## src/rtl/controller_seq.sv

```systemverilog
// controller_seq: multi-cycle sequencing controller for the teaching CPU datapath.
// A registered IDLE/FETCH/EXEC/HALT machine drives the PC, RAM, IR, register-file, ALU
// and I/O strobes from the opcode held in ir. RAM accesses wait on mem_ready, with a
// timeout that sets a sticky err flag and parks the machine in HALT.
//
// Ports:
//   clk, rst_n            clock (rising edge), asynchronous active-low reset
//   start                 leave IDLE/HALT (also clears err when leaving HALT)
//   step_mode             return to IDLE after each retired instruction
//   ir, gf, mem_ready     instruction, ALU greater flag, RAM access completion
//   ld_pc, in_pc, s       PC load/increment, RAM address select (00 PC, 01 SR, 10 DR)
//   ram_re, ram_we        RAM read/write requests, held until mem_ready
//   ld_ir, reg_we, au_en, g_en, in_en, out_en, s0   datapath strobes
//   ac, DR, SR            opcode and register fields decoded from ir
//   sm, busy, halted      EXEC flag, FETCH/EXEC flag, HALT flag
//   err, instr_cnt        sticky timeout flag, wrapping retired-instruction count
module controller_seq #(
    parameter int unsigned IR_W     = 8,   // needs IR_W >= 4 + 2*RA_W
    parameter int unsigned RA_W     = 2,
    parameter int unsigned WAIT_MAX = 15,
    parameter int unsigned CNT_W    = 16
) (
    input  logic             clk,
    input  logic             rst_n,
    input  logic             start,
    input  logic             step_mode,
    input  logic [IR_W-1:0]  ir,
    input  logic             gf,
    input  logic             mem_ready,
    output logic             ld_pc,
    output logic             in_pc,
    output logic [1:0]       s,
    output logic             ram_re,
    output logic             ram_we,
    output logic             ld_ir,
    output logic             reg_we,
    output logic             au_en,
    output logic             g_en,
    output logic             in_en,
    output logic             out_en,
    output logic             s0,
    output logic [3:0]       ac,
    output logic [RA_W-1:0]  DR,
    output logic [RA_W-1:0]  SR,
    output logic             sm,
    output logic             busy,
    output logic             halted,
    output logic             err,
    output logic [CNT_W-1:0] instr_cnt
);

    typedef enum logic [1:0] {StIdle, StFetch, StExec, StHalt} state_e;

    localparam logic [3:0] OpMova = 4'd0;
    localparam logic [3:0] OpMovb = 4'd1;
    localparam logic [3:0] OpMovc = 4'd2;
    localparam logic [3:0] OpMovd = 4'd3;
    localparam logic [3:0] OpAdd  = 4'd4;
    localparam logic [3:0] OpSub  = 4'd5;
    localparam logic [3:0] OpJmp  = 4'd6;
    localparam logic [3:0] OpJg   = 4'd7;
    localparam logic [3:0] OpIn   = 4'd8;
    localparam logic [3:0] OpOut  = 4'd9;
    localparam logic [3:0] OpMovi = 4'd10;
    localparam logic [3:0] OpHalt = 4'd15;

    // Counter only has to reach WAIT_MAX-1: the wait cycle seen at that value is the last.
    localparam int unsigned WcW = (WAIT_MAX < 2) ? 1 : $clog2(WAIT_MAX);
    localparam logic [WcW-1:0] WaitLast = WcW'(WAIT_MAX - 1);

    state_e           state_q, state_d;
    logic [WcW-1:0]   wait_q, wait_d;
    logic             err_q, err_d;
    logic [CNT_W-1:0] cnt_q, cnt_d;

    logic [3:0] opcode;
    logic       pending;
    logic       mem_op;

    assign opcode    = ir[IR_W-1 -: 4];
    assign ac        = opcode;
    assign DR        = ir[2*RA_W-1:RA_W];
    assign SR        = ir[RA_W-1:0];
    assign err       = err_q;
    assign instr_cnt = cnt_q;

    always_ff @(posedge clk or negedge rst_n) begin
        if (!rst_n) begin
            state_q <= StIdle;
            wait_q  <= '0;
            err_q   <= 1'b0;
            cnt_q   <= '0;
        end else begin
            state_q <= state_d;
            wait_q  <= wait_d;
            err_q   <= err_d;
            cnt_q   <= cnt_d;
        end
    end

    always_comb begin
        state_d = state_q;
        wait_d  = '0;
        err_d   = err_q;
        cnt_d   = cnt_q;
        pending = 1'b0;
        mem_op  = 1'b0;
        ld_pc   = 1'b0;
        in_pc   = 1'b0;
        s       = 2'b00;
        ram_re  = 1'b0;
        ram_we  = 1'b0;
        ld_ir   = 1'b0;
        reg_we  = 1'b0;
        au_en   = 1'b0;
        g_en    = 1'b0;
        in_en   = 1'b0;
        out_en  = 1'b0;
        s0      = 1'b0;
        sm      = 1'b0;
        busy    = 1'b0;
        halted  = 1'b0;

        unique case (state_q)
            StIdle: begin
                if (start) state_d = StFetch;
            end

            StFetch: begin
                busy    = 1'b1;
                ram_re  = 1'b1;
                pending = 1'b1;
                if (mem_ready) begin
                    ld_ir   = 1'b1;
                    in_pc   = 1'b1;
                    state_d = StExec;
                end
            end

            StExec: begin
                busy = 1'b1;
                sm   = 1'b1;
                case (opcode)
                    OpMova: begin s0 = 1'b1; reg_we = 1'b1; au_en = 1'b1; end
                    OpMovd: reg_we = 1'b1;
                    OpAdd:  begin s0 = 1'b1; reg_we = 1'b1; au_en = 1'b1; end
                    OpSub:  begin s0 = 1'b1; reg_we = 1'b1; au_en = 1'b1; g_en = 1'b1; end
                    OpIn:   begin s0 = 1'b1; reg_we = 1'b1; in_en = 1'b1; end
                    OpOut:  begin au_en = 1'b1; out_en = 1'b1; end
                    OpJmp:  ld_pc = 1'b1;
                    OpJg:   ld_pc = gf;
                    OpMovb: begin
                        mem_op = 1'b1;
                        s      = 2'b10;
                        ram_we = 1'b1;
                        au_en  = 1'b1;
                    end
                    OpMovc: begin
                        mem_op = 1'b1;
                        s      = 2'b01;
                        ram_re = 1'b1;
                        s0     = 1'b1;
                        reg_we = mem_ready;
                    end
                    OpMovi: begin
                        mem_op = 1'b1;
                        s      = 2'b00;
                        ram_re = 1'b1;
                        s0     = 1'b1;
                        reg_we = mem_ready;
                        in_pc  = mem_ready;
                    end
                    default: ;  // NOP and HALT drive no strobes
                endcase
                pending = mem_op;

                if (!mem_op || mem_ready) begin
                    cnt_d = cnt_q + 1'b1;
                    if (opcode == OpHalt)  state_d = StHalt;
                    else if (step_mode)    state_d = StIdle;
                    else                   state_d = StFetch;
                end
            end

            StHalt: begin
                halted = 1'b1;
                if (start) begin
                    err_d   = 1'b0;
                    state_d = StFetch;
                end
            end

            default: state_d = StIdle;
        endcase

        // Wait-state tracking; wait_d defaults to zero so any state change or ready clears it.
        if (pending && !mem_ready) begin
            if (wait_q == WaitLast) begin
                err_d   = 1'b1;
                state_d = StHalt;
            end else begin
                wait_d = wait_q + 1'b1;
            end
        end
    end

endmodule

```

## config.mk

```make
export PLATFORM = asap7
export DESIGN_NAME = controller_seq
export DESIGN_NICKNAME = d
export VERILOG_FILES = /design/src/rtl/controller_seq.sv
export SDC_FILE = /design/constraint.sdc
export NUM_CORES = 1
export LEC_CHECK = 0
export BUFFER_PORTS_ARGS = -buffer_cell BUFx3_ASAP7_75t_R
export CAP_MARGIN = 10
export CORE_ASPECT_RATIO = 0.9
export CORE_MARGIN = 2
export CORE_UTILIZATION = 55
export CORNER = TC
export CTS_CLUSTER_SIZE = 12
export DETAILED_ROUTE_END_ITERATION = 6
export GPL_TIMING_DRIVEN = 0
export PLACE_DENSITY = 0.86
export SLEW_MARGIN = 20
export SYNTH_ARGS = -nofsm -noshare
export SYNTH_HDL_FRONTEND = slang
export SYNTH_SLANG_ARGS = --single-unit
```

## constraint.sdc

```tcl
# times in ps, capacitances in fF
create_clock -name clk -period 515 [get_ports clk]
set_input_delay 0 -clock clk [delete_from_list [all_inputs] [get_ports clk]]
set_output_delay 0 -clock clk [all_outputs]
set_load 1 [all_outputs]
```

; Word-level counts from Yosys, hierarchy flattened
; Cells that the tools add are included.
; W data, S select, Z words.
[totals]
register_bits = 23
latch_bits = 0
ramBits = 0
rom_bits = 0
out_inout_bits = 41
mem_count = 0
[op_classes]
addsub = 2
mul = 0
n_div = 0
n_lt_le_gt_ge = 0
eq_ne = 15
n_shift = 0
n_mux = 44
bitwise_logic = 0
n_reduce_logical = 14
[ops]
columns = cell, n
row1 = $mux W1, 28
row2 = $eq A4 B4 Y1 const B, 5
row3 = $add A16 B1 Y16 const B, 1
row4 = $eq A4 B3 Y1 const B, 4
row5 = $mux W2, 7
row6 = $pmux W1 S2, 5
row7 = $reduce_or A5 Y1, 2
row8 = $eq A4 B2 Y1 const B, 2
row9 = $mux W4, 2
row10 = $pmux W2 S3, 1
row11 = $reduce_or A2 Y1, 3
row12 = $reduce_or A6 Y1, 1
row13 = $add A4 B1 Y4 const B, 1
row14 = $eq A2 B2 Y1 const B, 2
row15 = $eq A4 B1 Y1 const B, 1
row16 = $logic_not A4 Y1, 1
row17 = $pmux W2 S2, 1
row18 = $reduce_or A3 Y1, 1
row19 = $eq A2 B1 Y1 const B, 1
row20 = $logic_not A1 Y1, 2
row21 = $logic_not A2 Y1, 1
row22 = $reduce_and A2 Y1, 1
row23 = $logic_and A1 B1 Y1, 1
row24 = $logic_or A1 B1 Y1, 1

; Logic depth before layout (Yosys ltp)
; Gate-level depths: netlist (run 1).
[depth]
ltp_word = 10
ltp_mapped = 7

; Worst setup path after synthesis (run 1)
; No wires, ideal clock.
[synth_path]
kind = reg2reg
start = register state_q[1]
end = register cnt_q[10], in the netlist instr_cnt[10]
setup_ps = 25.2
arrival_ps = 268.7
required_ps = 489.8
slack_ps = 221.0
stages_incl_launch_ff = 7
n_path_buf = 1
path_cell_list = DFFASRHQNx1 INVx1 NAND2x1 OR5x1 BUFx6f OR4x1 XNOR2x1
[synth_between]
elab_chain_len = 2
[synth_lines]
columns = element, line
row1 = from (decl), 71  ; state_e state_q, state_d;
row2 = from (signal assigned), 89  ; state_q <= StIdle;
row3 = from (signal assigned), 94  ; state_q <= state_d;
row4 = $eq A2 B2 Y1, 124  ; unique case (state_q)
row5 = $reduce_and A2 Y1 (no line), -
row6 = to (signal assigned), 97  ; cnt_q <= cnt_d;
row7 = to (decl), 74  ; logic [CNT_W-1:0] cnt_q, cnt_d;
; No other way between the ends.
; A chain may end at the register's enable or synchronous reset.

; Worst setup path in the final report (run 1)
[layout_path]
start = register state_q[1]
end = register cnt_q[9], in the netlist instr_cnt[9]
; Same word-level chain as after synthesis.

==> results.md, run 1 <==
Run status:
- The flow ran to the end, and the final reports show no timing, DRC or antenna violations.

Critical path:
- On the worst path, the slowest cell contributes a delay of just under 80 ps.
- The classification of the worst setup path is register to register.
- The worst setup path is captured at a register.
- In this run the critical register-to-register path is launched from state_q[1]$_DFF_PN0_.
- The most critical setup path has its startpoint at state_q[1]$_DFF_PN0_.
- The worst endpoint data arrival time is 349 ps.
- The critical path startpoint category is a register.
- Data on the critical path is required at its endpoint by about 550 ps.
- The endpoint of the worst-slack reg-to-reg timing path is instr_cnt[9]$_DFFE_PN0P_.
- The count of cells along the worst register-to-register path is 6.
- The slowest stage of the critical path is the DFFASRHQNx1_ASAP7_75t_R cell.
- Of all nets on the critical path, the largest fanout is 10.
- The worst reg-to-reg setup slack is a little under 200 ps.
- The signal on the critical path passes through INVx1 -> NAND2x1 -> OR5x1 -> BUFx6f -> OR4x1 -> XNOR2x1.

Power and ir drop:
- Cell internal power was estimated by the tool at between 0.0001 and 0.00015 W.
- The switching power is between 0.00008 and 0.00009 W.
- The clock network power share is 9.7%.
- Dividing total power by cell area gives a power density of 8170 mW/mm².
- The share of total power in sequential cells is between 30% and 40%.
- The analysis attributes to cell leakage a power of around 23 nW.
- In this run switching power makes up a little under two fifths of total power.
- Combinational logic is responsible for 53.5% of the overall power.
- The worst ir drop on vdd is roughly 0.0024 V.

STA:
- The smallest clock period supported by the final layout is computed as ~320 ps.
- Clock skew on the completed layout was measured at 4.71 ps.
- The final max-slew violation count is 0.
- Of the available clock period, the critical path in the final layout requires 61.8%.
- The number of endpoints failing setup at the final stage is 0.
- The number of failing hold endpoints at the final stage is 0.
- The tightest slew margin relative to the limit is 69.3%.
- The actual transition at the worst max-transition pin is between 90 and 100 ps.
- Setup repair after global routing left no endpoint under its margin.
- Setup total negative slack on the finished layout was measured at 0 ps.
- Derived from the worst setup path, the maximum achievable clock frequency is approximately 3.1 GHz.

Yosys:
- The area fraction in and, or, nand and nor cells after synthesis is 25.1%.
- After synthesis, the share of flip-flops with an asynchronous set or reset is between 90% and 100%.
- After synthesis, the mean cell area works out to about 0.13 µm².
- After synthesis, the most frequently instantiated cells are INVx1_ASAP7_75t_R, DFFASRHQNx1_ASAP7_75t_R, OR3x1_ASAP7_75t_R.
- The total of warnings raised by yosys is 1.
- The mapped netlist covers between 20 and 25 µm².
- Of the total synthesized cell area, the portion taken by full adders, half adders and majority gates is 0%.
- Synthesis handed over a netlist of between 150 and 200 instances.
- The number of distinct library cells after synthesis is 29.
- The fraction of post-synthesis cell area in the top cell type by area is 40.2%.
- The proportion of synthesized chip area in sequential cells is around two fifths.
- The xor/xnor share of the synthesized area is 10.7%.
- The leading register cell type out of synthesis is DFFASRHQNx1_ASAP7_75t_R.
- The dominant combinational cell family by area after synthesis is simple AND/OR/NAND/NOR gates.
- Ranked by total cell area, the synthesized netlist is headed by DFFASRHQNx1_ASAP7_75t_R, INVx1_ASAP7_75t_R, XNOR2x2_ASAP7_75t_R, OR3x1_ASAP7_75t_R, XNOR2x1_ASAP7_75t_R.
- Yosys instantiated no cell more often than INVx1_ASAP7_75t_R.
- The largest total area in the synthesized netlist belongs to DFFASRHQNx1_ASAP7_75t_R.
- After synthesis the netlist holds a flip-flop and latch count of 23.
- The area fraction in compound gates after synthesis is around 11%.

Placement:
- After detailed placement, the design holds a cell count of about 280.
- Input and output buffers added on the ports amount to 48.
- At the end of routability-driven placement, the weighted congestion stood at a little over 0.5.
- The HPWL after detailed placement is 392 µm.

CTS:
- The clock tree from TritonCTS is done.
- The later pin in the worst-skew pair is clocked with a latency of between 40 and 50 ps.
- The clock passes through at most 2 buffers.
- Hold repair after CTS inserted 8 buffers.
- For this design, the sink count on the clock tree is 23.
- The number of gates resized after CTS was 0.
- In this run the clock root is driven by a BUFx2_ASAP7_75t_R.
- Clock tree synthesis inserted a total of 3 buffers.
- The buffers inserted during post-CTS setup optimization is 0.
- After clock tree synthesis, the clock-pin slew on the worst setup and hold paths is 37 ps.
- In this run the number of H-tree levels came out at 1.

Floorplanning:
- For this configuration, the core starts out at a cell density of around three fifths.
- The area enclosed by the die boundary is between 100 and 150 µm².
- The total I/O pin count is 55.
- In this run the core area contains 21 standard-cell rows.
- After floorplanning, the core was sized to cover about 37 µm².
- The die is between 10 and 15 µm wide.
- The die extent in y is 9.96 µm.

Route:
- Dividing the detail-routed wire length by the instance count gives 1.61 µm.
- The residual DRC count is 0.
- Wires add up to 463 µm.
- The via total after detailed routing is 1695.
- The number of antenna-violating nets in the routed design is 0.
- The count of TritonRoute iterations in the first routing pass is 4.
- The DRC violation total after the first TritonRoute iteration is 42.
- Dividing the detail-routed via count by the number of cells gives 5.91.

Finish:
- The synthesis-to-finish area growth is 33.4%.
- The total inserted antenna cells is 0.
- Excluding fillers, the count of instances in the completed layout stands at ~290.
- The number of fillers in the final layout is around 210.
- The final layout net count is between 200 and 300.
- In the final layout, the share of cells above drive strength 1 is 42.4%.

Global routing:
- The maximum number of pins on one net before global-route repair is 24.
- The wire length of the first global-routing pass is ~740 µm.
- For this run, the total global-route usage over all layers was measured as 5.31%.
- The total overflow reported by the global router is 0.
- The number of global-route vias before repair was between 1500 and 2000.

Job:
- The number of max-cap violations is 0.

Min path:
- The min-delay analysis places its worst path in the category input port to async pin.
[state kept, by name, summed over array words and instances, names as in the netlist]
name	cells
instr_cnt	16
err	1
state_q	2
wait_q	4
[worst max path at each step]
stage                                           end  slack (ps)  cells after the start
after global placement    instr_cnt[10]$_DFFE_PN0P_         201                      6
after CTS                  instr_cnt[9]$_DFFE_PN0P_         199                      6
after detailed placement  instr_cnt[10]$_DFFE_PN0P_         200                      6
final                      instr_cnt[9]$_DFFE_PN0P_         197                      6
after floorplan           instr_cnt[10]$_DFFE_PN0P_         221                      6
after global routing       instr_cnt[9]$_DFFE_PN0P_         188                      6
[power by group through the flow]
stage	clock [W]	combinational (W)	sequential, W
floorplan	0	0.0000846	0.0000867
global placement	0	0.000126	0.0000887
detailed placement	0	0.000127	0.0000890
CTS	0.0000233	0.000128	0.0000871
global route	0.0000247	0.000133	0.0000883
finish	0.0000229	0.000127	0.0000872
[routing by layer]
layer  track usage (%)  vias to the layer above  wire length (µm)
M7                   0                        -                 0
M6                   0                        0                 0
M2                10.5                      862               145
M3                11.4                      127               241
M4                2.45                       42                51
M1                   -                      664                 -
M5                1.41                        0                26
[critical path, delay by kind of cell (launching register included)]
| family | cells | cell delay (ps) |
|---|---|---|
| AND/OR/NAND/NOR | 3 | 146 |
| buffers and inverters | 2 | 60 |
| XOR/XNOR | 1 | 14 |
| flip-flops | 1 | 78 |
[final cells by class]
type,count,area (µm²),area share [%]
sequential,23,8.72,30.1
tap,42,1.22,4.23
multi-input combinational,93,10.3,35.4
timing repair buffer,56,4.78,16.5
inverter,32,1.44,4.98
tie,23,1.01,3.47
buffer,14,1.24,4.28
clock buffer,4,0.292,1.01
[kinds of logic (layout without fill, tap and decap cells)]
kind of cell	after synthesis	in the layout
other cells	1	23
compound gates	22	22
flops	23	23
simple gates	57	57
buf+inv	46	106
xor+xnor	14	14
[through the flow]
stage	hold slack [ps]	utilization [%]	area (µm²)	power, W	setup WS, ps
finish	4.49	78.2	29.0	0.000237	197
global route	4.05	78.2	29.0	0.000246	188
CTS	3.45	78.2	29.0	0.000239	199
detailed placement	8.81	75.8	28.1	0.000216	200
global placement	8.87	75.8	28.1	0.000214	201
floorplan	-21.2	-	22.7	0.000171	221
[cells in the final DEF (no fill, tap or decap), types with 2 or more instances in the layout]
cell and instances:
DFFASRHQNx1_ASAP7_75t_R 23, OR4x1_ASAP7_75t_R 6, NOR2x1_ASAP7_75t_R 3, OR3x1_ASAP7_75t_R 12
AND2x2_ASAP7_75t_R 8, BUFx3_ASAP7_75t_R 48, OAI21x1_ASAP7_75t_R 3, AO21x1_ASAP7_75t_R 8
AO22x1_ASAP7_75t_R 2, OR2x2_ASAP7_75t_R 3, TIEHIx1_ASAP7_75t_R 23, OR5x1_ASAP7_75t_R 5
XNOR2x1_ASAP7_75t_R 6, NAND2x1_ASAP7_75t_R 4, AND5x1_ASAP7_75t_R 2, BUFx2_ASAP7_75t_R 23
AND4x1_ASAP7_75t_R 2, XNOR2x2_ASAP7_75t_R 7, OA21x2_ASAP7_75t_R 4, AND3x1_ASAP7_75t_R 9
AOI21x1_ASAP7_75t_R 3, INVx2_ASAP7_75t_R 3, INVx1_ASAP7_75t_R 29, BUFx6f_ASAP7_75t_R 3
Power figures use the tool's default switching activity.
==> run 2: changes to the inputs <==
--- a/config.mk
+++ b/config.mk
@@ -9,12 +9,12 @@
 export CAP_MARGIN = 10
 export CORE_ASPECT_RATIO = 0.9
 export CORE_MARGIN = 2
-export CORE_UTILIZATION = 55
+export CORE_UTILIZATION = 47
 export CORNER = TC
 export CTS_CLUSTER_SIZE = 12
 export DETAILED_ROUTE_END_ITERATION = 6
 export GPL_TIMING_DRIVEN = 0
-export PLACE_DENSITY = 0.86
+export PLACE_DENSITY = 0.78
 export SLEW_MARGIN = 20
 export SYNTH_ARGS = -nofsm -noshare
 export SYNTH_HDL_FRONTEND = slang
==> constraint.sdc (replaced) <==
# times in ps, capacitances in fF
create_clock -name clk -period 270 [get_ports clk]
set_input_delay 0 -clock clk [delete_from_list [all_inputs] [get_ports clk]]
set_output_delay 0 -clock clk [all_outputs]
set_load 1 [all_outputs]
==> run 2 against run 1 <==
Effect of this change: power grew 110%; die area up 10%; wire length is 5.2% higher; via count up 5.5%; register-to-register slack worse by 190 ps; clock skew increased by 0.62 ps; count of clock-buffer cells in the layout unchanged.
==> results.md, run 2 (synthesized netlist as in run 1, its figures left out) <==
Critical path:
- The classification of the worst setup path is register to register.
- The endpoint required time on the critical path is about 310 ps.
- The worst endpoint data arrival time is between 300 and 400 ps.
- The peak fanout along the critical path is 4.
- The number of buffers and inverters on the critical path is 0.
- The critical path capture point type is a register.
- Measured in cells, the most critical reg-to-reg path has a length of 5.
- The worst-path cell with the longest stage delay is DFFASRHQNx1_ASAP7_75t_R.
- The maximum cell stage delay along the critical path is just under 70 ps.
- The category of cells accounting for the largest share of critical-path delay is simple AND/OR/NAND/NOR gates.
- The critical path startpoint category is a register.
- In this run the number of cells on the critical path is 5.
- The critical path goes through OR3x1 -> OR2x2 -> OR4x1 -> OR5x1 -> XNOR2x2.

STA:
- Across all hold checks on the routed design, the worst slack comes to 2.44 ps.
- The tightest slew margin relative to the limit is between 60% and 70%.
- The share of the clock period used by the worst path is ~100%.
- Setup repair after global routing could not meet its margin everywhere.
- The number of failing hold endpoints at the final stage was 0.
- Timing would allow up to about 3.8 GHz.
- The final max-slew violation count is 0.
- Counting I/O delays and the setup requirement, the final critical path takes roughly 270 ps.
- The actual transition at the worst max-transition pin is roughly 100 ps.
- Setup violations remaining at the end of the flow were counted as 0.
- The clock arrives with 5.32 ps of skew.

Floorplanning:
- The area enclosed by the die boundary is 117 µm².
- The floorplan core area is between 40 and 50 µm².
- The floorplan step set the die height to roughly 10 µm.
- The effective utilization at floorplan is roughly 49%.
- For this design the top-level I/O count stands at between 50 and 60.
- In this run the core area contains 23 standard-cell rows.
- The die span in x is between 10 and 15 µm.

Finish:
- The most common cell after layout, fill and taps aside is BUFx3_ASAP7_75t_R.
- The repair_antennas step left the layout with diodes totalling 0.
- The area growth from synthesis to layout is 38.9%.
- Leaving out fill and tap cells, the most frequent cells in the layout are BUFx3_ASAP7_75t_R, INVx1_ASAP7_75t_R, DFFASRHQNx1_ASAP7_75t_R, TIEHIx1_ASAP7_75t_R, BUFx2_ASAP7_75t_R.
- At the end of the flow the core is filled with cells to about 70%.
- Of the cells placed in the final design, the portion with a size suffix greater than 1 is ~46%.
- The register with the most flip-flops in the layout has 16 of them.
- The sequential cell area in the final layout is a little under 9 µm².
- Counting the fill cells in the layout gives between 200 and 300.
- Summing all multi-input logic gate instances after layout gives 10.3 µm².
- For this run, the post-layout net count is between 200 and 300.

CTS:
- The clock reaches the later pin of the worst-skew pair after 49 ps.
- The clock tree from TritonCTS is done.
- The clock sink count is 23.
- CTS placed an instance of BUFx2_ASAP7_75t_R at the clock tree root.
- After clock tree synthesis, the clock-pin slew on the worst setup and hold paths is roughly 40 ps.
- The clock tree buffer depth is 2.
- The number of H-tree levels is 1.
- Buffers inserted during clock tree synthesis total 3.

Job:
- Across the run, the number of max-cap violations was 0.

Power and ir drop:
- In this run the power density over the cells is 16400 mW/mm².
- The analysis attributes to cell leakage a power of ~25 nW.
- The worst-case IR drop observed on VDD is 0.00514 V.

Global routing:
- M2 is the most crowded layer.
- The M3 usage is ~10%.
- The wire length of the first global-routing pass is just under 800 µm.
- For this run the aggregate overflow at the end of global routing stands at 0.
- The M4 global-route usage is between 2 and 3%.
- In the global route stage, M2 resource usage came out at about 10%.
- Entering global routing, the biggest net connects 24 pins.
- For this run, the total global-route usage over all layers was measured as 5.13%.
- The number of global-route vias before repair is around 1700.

Route:
- In this run, the number of DRC markers left after iteration 0 of detailed routing was 57.
- The via total after detailed routing is approximately 1800.
- The post-detailed-route wirelength per cell is 1.62 µm.
- The count of TritonRoute iterations in the first routing pass is 3.
- In the routed design, unresolved DRC markers number 0.
- The detailed-route vias per instance is ~6.0.
- The number of antenna-violating nets in the routed design is 0.
- After detailed routing, the total wire length is 487 µm.

Placement:
- The congestion estimate from routability-driven global placement came to a little over 0.5.
- Detailed placement finished with a half-perimeter wire length of about 400 µm.
- The count of buffers added on input and output ports is between 40 and 50.

Run status:
- The run finished with clean final reports.

Min path:
- The path class of the lowest-slack min-delay path is input port to async pin.
run 2: cell count changes in the layout (fill, tap and decap cells not counted), sizes merged:
cell  before  now
BUF       74   83
run 2: layout make-up:
type                       count  share of cell area [%]
timing repair buffer          66                    18.9
clock buffer                   4                    1.40
tap                           46                    4.45
tie                           23                    3.33
inverter                      32                    4.83
buffer                        13                    3.87
multi-input combinational     93                    34.3
sequential                    23                    28.9
run 2: repair_timing:
action                                  CTS  global route
gates resized for setup                   1             2
hold buffers                              8             0
gates cloned                              1             0
pin swaps                                 3             5
setup buffers                             8             1
hold endpoints to repair                 30             0
endpoints found under the setup margin   16            11
run 2: layer usage:
| metal | share of wire (%) | routed length (µm) |
|---|---|---|
| M2 | 34 | 165 |
| M3 | 47 | 230 |
| M4 | 12 | 57 |
| M5 | 6.8 | 33 |
| M6 | 0 | 0 |
| M7 | 0 | 0 |
run 2: worst register-to-register path, delay by kind of cell, from the launching register on:
kind | cells | stage delay [ps]
flip-flops | 1 | 69
AND/OR/NAND/NOR | 4 | 156
XOR/XNOR | 1 | 30
run 2: report_power, final:
part	internal (W)	leakage [nW]	switching, W
registers	0.000136	4.19	0.0000270
clock network	0.0000270	0.512	0.0000302
logic	0.000152	20.6	0.000122
total	0.000315	25.3	0.000179
run 2: worst paths after layout:
| path | from | endpoint | slack, ps |
|---|---|---|---|
| worst min register to register | instr_cnt[15]$_DFFE_PN0P_ | instr_cnt[15]$_DFFE_PN0P_ | 66 |
| worst min-delay path | rst_n | instr_cnt[6]$_DFFE_PN0P_ | 2 |
| worst max-delay path | instr_cnt[6]$_DFFE_PN0P_ | instr_cnt[14]$_DFFE_PN0P_ | 4 |
| max in group asynchronous | rst_n | state_q[0]$_DFF_PN0_ | 238 |
| min in group clk | ir[6] | state_q[1]$_DFF_PN0_ | 4 |
| worst max register to register | instr_cnt[6]$_DFFE_PN0P_ | instr_cnt[14]$_DFFE_PN0P_ | 4 |
run 2: per-stage QoR:
step,worst slack [ps],instances,power [W],setup TNS [ps],cell area (µm²)
2_1_floorplan,-4.52,185,0.000329,-8.70,22.7
3_3_place_gp,-20.0,279,0.000411,-134,28.3
3_5_place_dp,-24.9,279,0.000414,-169,28.3
4_1_cts,-1.49,300,0.000493,-1.78,30.1
5_1_grt,-1.87,300,0.000514,-2.03,30.2
6_report,4.11,300,0.000494,0,30.2
